<file path="src/rtl/lsu_ram_ctrl.sv">
// Load/store front-end for the word-wide genram: byte/half/word loads and stores,
// read-modify-write for sub-word stores, sign/zero extension for sub-word loads.
//
// state | meaning
// IDLE  | ready for a request
// RD    | present word address to genram with ram_rw=1
// CAP   | ram_rdata valid; extract load lane or merge store lane
// WR    | drive write word with ram_rw=0
// DONE  | one-cycle response pulse
module lsu_ram_ctrl #(
    parameter int AW = 4,
    parameter int DW = 32
) (
    input  logic          clk,
    input  logic          rst_n,
    input  logic          req_valid,
    output logic          req_ready,
    input  logic          req_we,
    input  logic [1:0]    req_size,
    input  logic          req_unsigned,
    input  logic [AW+1:0] req_addr,
    input  logic [DW-1:0] req_wdata,
    output logic          rsp_valid,
    output logic [DW-1:0] rsp_rdata,
    output logic          rsp_err,
    output logic [AW-1:0] ram_addr,
    output logic          ram_rw,
    output logic [DW-1:0] ram_wdata,
    input  logic [DW-1:0] ram_rdata
);

    typedef enum logic [2:0] {
        S_IDLE = 3'd0,
        S_RD   = 3'd1,
        S_CAP  = 3'd2,
        S_WR   = 3'd3,
        S_DONE = 3'd4
    } state_t;

    localparam logic [1:0] SZ_BYTE = 2'b00;
    localparam logic [1:0] SZ_HALF = 2'b01;
    localparam logic [1:0] SZ_WORD = 2'b10;

    state_t        state_q, state_d;
    logic          we_q, we_d;
    logic [1:0]    size_q, size_d;
    logic          uns_q, uns_d;
    logic [AW+1:0] addr_q, addr_d;
    logic [DW-1:0] data_q, data_d;
    logic [DW-1:0] rdata_q, rdata_d;
    logic          err_q, err_d;

    logic          accept;
    logic          req_err;
    logic [4:0]    shamt;
    logic [DW-1:0] lane;
    logic [DW-1:0] lane_mask;
    logic [DW-1:0] load_val;
    logic [DW-1:0] merge_val;

    assign accept = req_valid && (state_q == S_IDLE);

    always_comb begin
        req_err = 1'b0;
        case (req_size)
            SZ_BYTE: req_err = 1'b0;
            SZ_HALF: req_err = req_addr[0];
            SZ_WORD: req_err = (req_addr[1:0] != 2'b00);
            default: req_err = 1'b1;
        endcase
    end

    // Lane offset in bits, taken from the captured byte address.
    assign shamt = {addr_q[1:0], 3'b000};
    assign lane  = ram_rdata >> shamt;

    always_comb begin
        load_val  = lane;
        lane_mask = 32'hFFFF_FFFF;
        if (size_q == SZ_BYTE) begin
            load_val  = uns_q ? {24'h0, lane[7:0]} : {{24{lane[7]}}, lane[7:0]};
            lane_mask = 32'h0000_00FF << shamt;
        end else if (size_q == SZ_HALF) begin
            load_val  = uns_q ? {16'h0, lane[15:0]} : {{16{lane[15]}}, lane[15:0]};
            lane_mask = 32'h0000_FFFF << shamt;
        end
        merge_val = (ram_rdata & ~lane_mask) | ((data_q << shamt) & lane_mask);
    end

    always_ff @(posedge clk or negedge rst_n) begin
        if (!rst_n) begin
            state_q <= S_IDLE;
            we_q    <= 1'b0;
            size_q  <= 2'b00;
            uns_q   <= 1'b0;
            addr_q  <= '0;
            data_q  <= '0;
            rdata_q <= '0;
            err_q   <= 1'b0;
        end else begin
            state_q <= state_d;
            we_q    <= we_d;
            size_q  <= size_d;
            uns_q   <= uns_d;
            addr_q  <= addr_d;
            data_q  <= data_d;
            rdata_q <= rdata_d;
            err_q   <= err_d;
        end
    end

    always_comb begin
        state_d = state_q;
        case (state_q)
            S_IDLE: begin
                if (accept) begin
                    if (req_err)
                        state_d = S_DONE;
                    else if (req_we && (req_size == SZ_WORD))
                        state_d = S_WR;
                    else
                        state_d = S_RD;
                end
            end
            S_RD:    state_d = S_CAP;
            S_CAP:   state_d = we_q ? S_WR : S_DONE;
            S_WR:    state_d = S_DONE;
            S_DONE:  state_d = S_IDLE;
            default: state_d = S_IDLE;
        endcase
    end

    always_comb begin
        we_d    = we_q;
        size_d  = size_q;
        uns_d   = uns_q;
        addr_d  = addr_q;
        data_d  = data_q;
        rdata_d = rdata_q;
        err_d   = err_q;
        case (state_q)
            S_IDLE: begin
                if (accept) begin
                    we_d    = req_we;
                    size_d  = req_size;
                    uns_d   = req_unsigned;
                    addr_d  = req_addr;
                    data_d  = req_wdata;
                    rdata_d = '0;
                    err_d   = req_err;
                end
            end
            S_CAP: begin
                if (we_q)
                    data_d = merge_val;
                else
                    rdata_d = load_val;
            end
            S_DONE: begin
                rdata_d = '0;
                err_d   = 1'b0;
            end
            default: ;
        endcase
    end

    // Reset forces state_q to IDLE asynchronously, so ram_rw rises immediately.
    always_comb begin
        req_ready = (state_q == S_IDLE);
        rsp_valid = (state_q == S_DONE);
        rsp_rdata = rdata_q;
        rsp_err   = err_q;
        ram_addr  = addr_q[AW+1:2];
        ram_rw    = (state_q != S_WR);
        ram_wdata = data_q;
    end

endmodule

</file>
<file path="config.mk">
export PLATFORM = asap7
export DESIGN_NAME = lsu_ram_ctrl
export DESIGN_NICKNAME = d
export VERILOG_FILES = /design/src/rtl/lsu_ram_ctrl.sv
export SDC_FILE = /design/constraint.sdc
export NUM_CORES = 1
export LEC_CHECK = 0
export CAP_MARGIN = 20
export CORE_MARGIN = 1
export CORE_UTILIZATION = 58
export CORNER = BC
export CTS_CLUSTER_DIAMETER = 30
export DETAILED_ROUTE_END_ITERATION = 6
export DONT_BUFFER_PORTS = 1
export GPL_TIMING_DRIVEN = 0
export PLACE_DENSITY = 0.76
export SETUP_SLACK_MARGIN = 50.0
export SKIP_LAST_GASP = 1
export SYNTH_ARGS = -nofsm -noshare
export SYNTH_HDL_FRONTEND = slang
export SYNTH_SLANG_ARGS = --single-unit
</file>
<file path="constraint.sdc">
# times in ps, capacitances in fF
create_clock -name clk -period 180 [get_ports clk]
set_input_delay 36 -clock clk [delete_from_list [all_inputs] [get_ports clk]]
set_output_delay 36 -clock clk [all_outputs]
set_load 10 [all_outputs]
</file>
[Yosys cells after proc, flatten, opt, wreduce, memory -nomap -nowiden]
Cells that the tools add are included.
Widths: inputs -> output; s select.
Word-level totals
  input bits: 77
  register bits after elaboration: 78
Cells by class
  shift-type cells: 4
  muxes and demuxes: 20
  bitwise logic cells: 4
  eq/ne operators: 11
  reductions and logical operators: 13
Operators with widths (number)
  $mux 32: 10
  $pmux 32 s3: 1
  $and 32x32->32: 2
  $pmux 32 s2: 1
  $not 32->32: 1
  $or 32x32->32: 1
  $shl 16x5->32 const A: 1
  $shl 32x5->32: 1
  $shl 8x5->32 const A: 1
  $shr 32x5->32: 1
  $pmux 3 s4: 1
  $mux 3: 3
  $eq 3x2->1 const B: 2
  $reduce_and 3->1: 2
  $reduce_bool 2->1: 3
  $eq 2x1->1 const B: 2
  $logic_not 2->1: 2
  $ne 2x2->1 const B: 2
  $reduce_and 2->1: 2
  $eq 3x1->1 const B: 1
  $eq 3x3->1 const B: 1
  $logic_not 3->1: 1
  $ne 3x2->1 const B: 1
  $pmux 1 s3: 1
  other kinds (7): 8

[Longest topological paths before layout]
  depth in word-level cells: 8
  depth in mapped cells: 8
  depth with buffers taken out: 5

[Worst setup path before layout]
OpenSTA, ideal clock, no wires.
  path type: reg-to-reg
  start: register addr_q[1]
  end: register rdata_q[28], in the netlist rsp_rdata[28]
  setup slack: -15.4 ps
  stages on the path, launching flop included: 8
  period minus slack after synthesis: 195.4 ps
  arrival: 179.8 ps
  data required time: 164.3 ps
  path buffers: 3
  library setup time: 15.7 ps
  cell sequence: DFFASRHQNx1 BUFx6f BUFx12f OAI21x1 AOI211x1 BUFx6f OA33x2 OAI22x1
Between the ends
  longest elaborated chain between the ends: 6
Ends and longest elaborated chain
  start: declaration: line 48  | logic [AW+1:0] addr_q, addr_d;
  start signal: assignment: line 105  | addr_q <= addr_d;
  $shr 32x5->32 *: line 75  | assign lane = ram_rdata >> shamt;
  $mux 32: line 84  | load_val = uns_q ? {16'h0, lane[15:0]} : {{16{lane[15]}}, lane[15:0]};
  $mux 32: line 83  | end else if (size_q == SZ_HALF) begin
  $mux 32 *: line 80  | if (size_q == SZ_BYTE) begin
  $mux 32 *: line 154  | if (we_q)
  $pmux 32 s3 *: line 141  | case (state_q)
  end signal: assignment: line 107  | rdata_q <= rdata_d;
  end: declaration: line 50  | logic [DW-1:0] rdata_q, rdata_d;
Every way passes the cells marked *; elsewhere a longest branch is shown, timed or not. The select of a mux whose other input is x is not followed.
A chain may end at the register's enable or synchronous reset.

[Final worst setup path]
  start: register state_q[1]
  end: register rdata_q[0], in the netlist rsp_rdata[0]
Between the ends
  longest elaborated chain between the ends: 4
Ends and longest elaborated chain
  start: declaration: line 44  | state_t state_q, state_d;
  start signal: assignment: line 101  | state_q <= state_d;
  $logic_not 3->1: line 61, 141
  $logic_and 1x1->1: line 61  | assign accept = req_valid && (state_q == S_IDLE);
  $ne 2x1->1 (no source line)
  $reduce_and 3->1 (no source line)
Parallel ways exist; a longest one is shown, timed or not.

==> results.cfg <==
[status]
outcome = complete, but fails checks
violations = setup timing

[logic_synthesis]
synth_area_um2 = 78.7
synth.distinct_cells = 32
synth_flop_cell = DFFASRHQNx1
yosys-top-cells-area = DFFASRHQNx1, AO21x1, OAI22x1
yosys.area.top_type = DFFASRHQNx1
synthTopCellsByCount = INVx1, DFFASRHQNx1, AO21x1, NAND2x1, BUFx2
yosysSeqAreaShare_pct = 37.6
synth_cells = 605
synthArstFlopShare_pct = 100
yosysWarnings = 1
ys_seq_elements = 78
synth_top_area_share_pct = 37.6
syn_area_per_cell_um2 = 0.130
synth.most_common_cell = INVx1

[setup_path]
slowest_stage = DFFASRHQNx1
cp_common_cell = OR3x1
path_cells = BUFx6f -> BUFx4f -> INVx3 -> OR3x1 -> AND3x2 -> BUFx2 -> AND5x1 -> OR3x1
crit_required_ps = 216
cp-end-kind = flop
reg2regPathDepth = 8
worstPathArrival_ps = 244
startpoint_type = flop
crit_type = flop to flop
crit_fanout = 7
cpPeakStageDelay_ps = 53

[cells_and_area]
post-route-util_pct = 82.9
drive_gt1_share_pct = 49.0
diodes = 0
num-nets-final = 934
n_fill_cell = 554
area_growth_pct = 38.8

[drt]
drcViolationCount = 0
drt_iter0_drc = 234
via_count = 7332
ant_nets = 0
dr.pass1.iters = 5
vias_per_cell = 7.76
wirelength_um = 2430
detail_route.wl_per_cell_um = 2.57

[timing]
fin_ws_ps = -27.4
worst_pin_slew_ps = 106
max_freq_mhz = 4820
clock_skew_ps = 2.95
holdWs_ps = 2.21
setup_viol = 80
slew_headroom_pct = 66.9
drv_slew = 0
rsz0062_at_grt = true
fin_crit_ps = 207
hold_violations = 0
finalCritPeriodShare_pct = 115

[clock_tree]
h-tree-depth = 3
cts_inserted_buffers = 9
cts_root_buf = BUFx4
clock_latency_ps = 48
cts_sinks = 78
clockBufferDepth = 2
cts_tree = built
cts.clk_slew.worst_paths_ps = 18

[global_routing]
grt_pass1_vias = 6407
track_usage_pct = 15.4
top_usage_layer = M2
grt-ovfl-total = 0
use_m2_pct = 33.1
grt_pass1_wl_um = 3480
grt_max_degree = 79
grt_use_m3_pct = 29.9
gr-usage-m4_pct = 6.41

[floorplan]
start_util_pct = 59.7
dieArea_um2 = 186
core_area_um2 = 132
ios = 149
die_w_um = 13.6
die_h_um = 13.6
rows = 42

[hold_path]
hold-path-cell-count = 2
hold_class = input port to flop

[placed_design]
io_buffers = 0
dp_hpwl_um = 1620
gp_congestion = 0.616

[power_and_ir_drop]
pwr_density_cell_nw_per_um2 = 66800
ir_drop_uv = 24400
power.total_mw = 7.29
leakage_nw = 65.6

[flow_run]
maxCapViolations = 0
[cells by family (layout without fill, tap and decap cells)]
family                 count (synthesis)  count (layout)  synth area share (%)
DFF                                   78              78                  37.6
AOI/OAI and AO/OA                    225             225                  34.3
and+or+nand+nor                      151             151                  17.0
buffers and inverters                150             329                  11.0
other                                  1              78                0.0556
[layout make-up]
type	count	area (µm²)	area share [%]
repair buffers	164	15.7	14.4
clock buffers	13	1.74	1.59
well taps	84	2.45	2.24
flip-flops and latches	78	29.6	27.1
clock inverters	2	0.146	0.134
plain buffers	52	8.21	7.52
inverters	98	6.33	5.80
multi-input cells	376	41.6	38.1
tie cells	78	3.41	3.13
[per-layer routing]
metal	wire, µm	up-vias
M2	705	3822
M6	2	0
M7	0	-
M3	1130	835
M1	-	2531
M4	437	142
M5	148	2
[timing repair]
action / in CTS / in global routing
endpoints found under the setup margin: 150 / 150
endpoints found under the hold margin: 98 / 15
pin swaps: 24 / 31
cloned: 8 / 3
hold buffers: 22 / 15
setup buffers: 88 / 28
[metrics by stage]
step / setup WS (ps) / TNS (ps) / area (µm²) / instances
final: -27.4 / -1239 / 109 / 945
after global routing: -31.9 / -1502 / 109 / 945
after CTS: -24.6 / -896 / 103 / 899
after detailed placement: -29.0 / -771 / 86.3 / 766
after global placement: -27.9 / -709 / 86.3 / 766
after floorplan: -12.7 / -205 / 83.9 / 682
[sequential cells by signal, summed over array words and instances (netlist names)]
name / cells
we_q: 1
addr_q: 6
state_q: 3
size_q: 2
rsp_rdata: 32
rsp_err: 1
uns_q: 1
ram_wdata: 32
[critical path: cells and delay by family (launching register included)]
family                 cells  cell delay, ps
buffers and inverters      4              63
and+or+nand+nor            4              78
DFF                        1              53
[final timing paths]
| path | from | to | slack [ps] |
|---|---|---|---|
| min in group asynchronous | rst_n | ram_wdata[11] | 2 |
| min reg2reg | addr_q[4] | addr_q[4] | 50 |
| max reg2reg | state_q[1] | rsp_rdata[0] | -27 |
| min | req_wdata[9] | ram_wdata[9] | 2 |
| max | state_q[1] | rsp_rdata[0] | -27 |
| max in group asynchronous | rst_n | rsp_rdata[21] | 143 |
[power breakdown]
| group | leakage, nW | internal (mW) | switching [mW] |
|---|---|---|---|
| logic | 55.4 | 2.53 | 2.98 |
| clock network | 1.54 | 0.249 | 0.227 |
| registers | 8.62 | 0.999 | 0.301 |
| total | 65.6 | 3.78 | 3.51 |
[cells in the final DEF (no fill, tap or decap), drive strengths merged, types with 3 or more instances in the layout]
| cell | count |
|---|---|
| AOI21 | 7 |
| OAI21 | 4 |
| TIEHI | 78 |
| NAND2 | 43 |
| AOI211 | 3 |
| NOR2 | 20 |
| AND2 | 36 |
| OAI22 | 38 |
| AO21 | 65 |
| DFFASRHQN | 78 |
| BUF | 229 |
| OA21 | 28 |
| OA31 | 7 |
| INV | 100 |
| OA33 | 8 |
| OA211 | 27 |
| AND3 | 26 |
| AO22 | 16 |
| AO221 | 17 |
| OR3 | 21 |
Note: power is estimated with default switching activity, not from simulation.
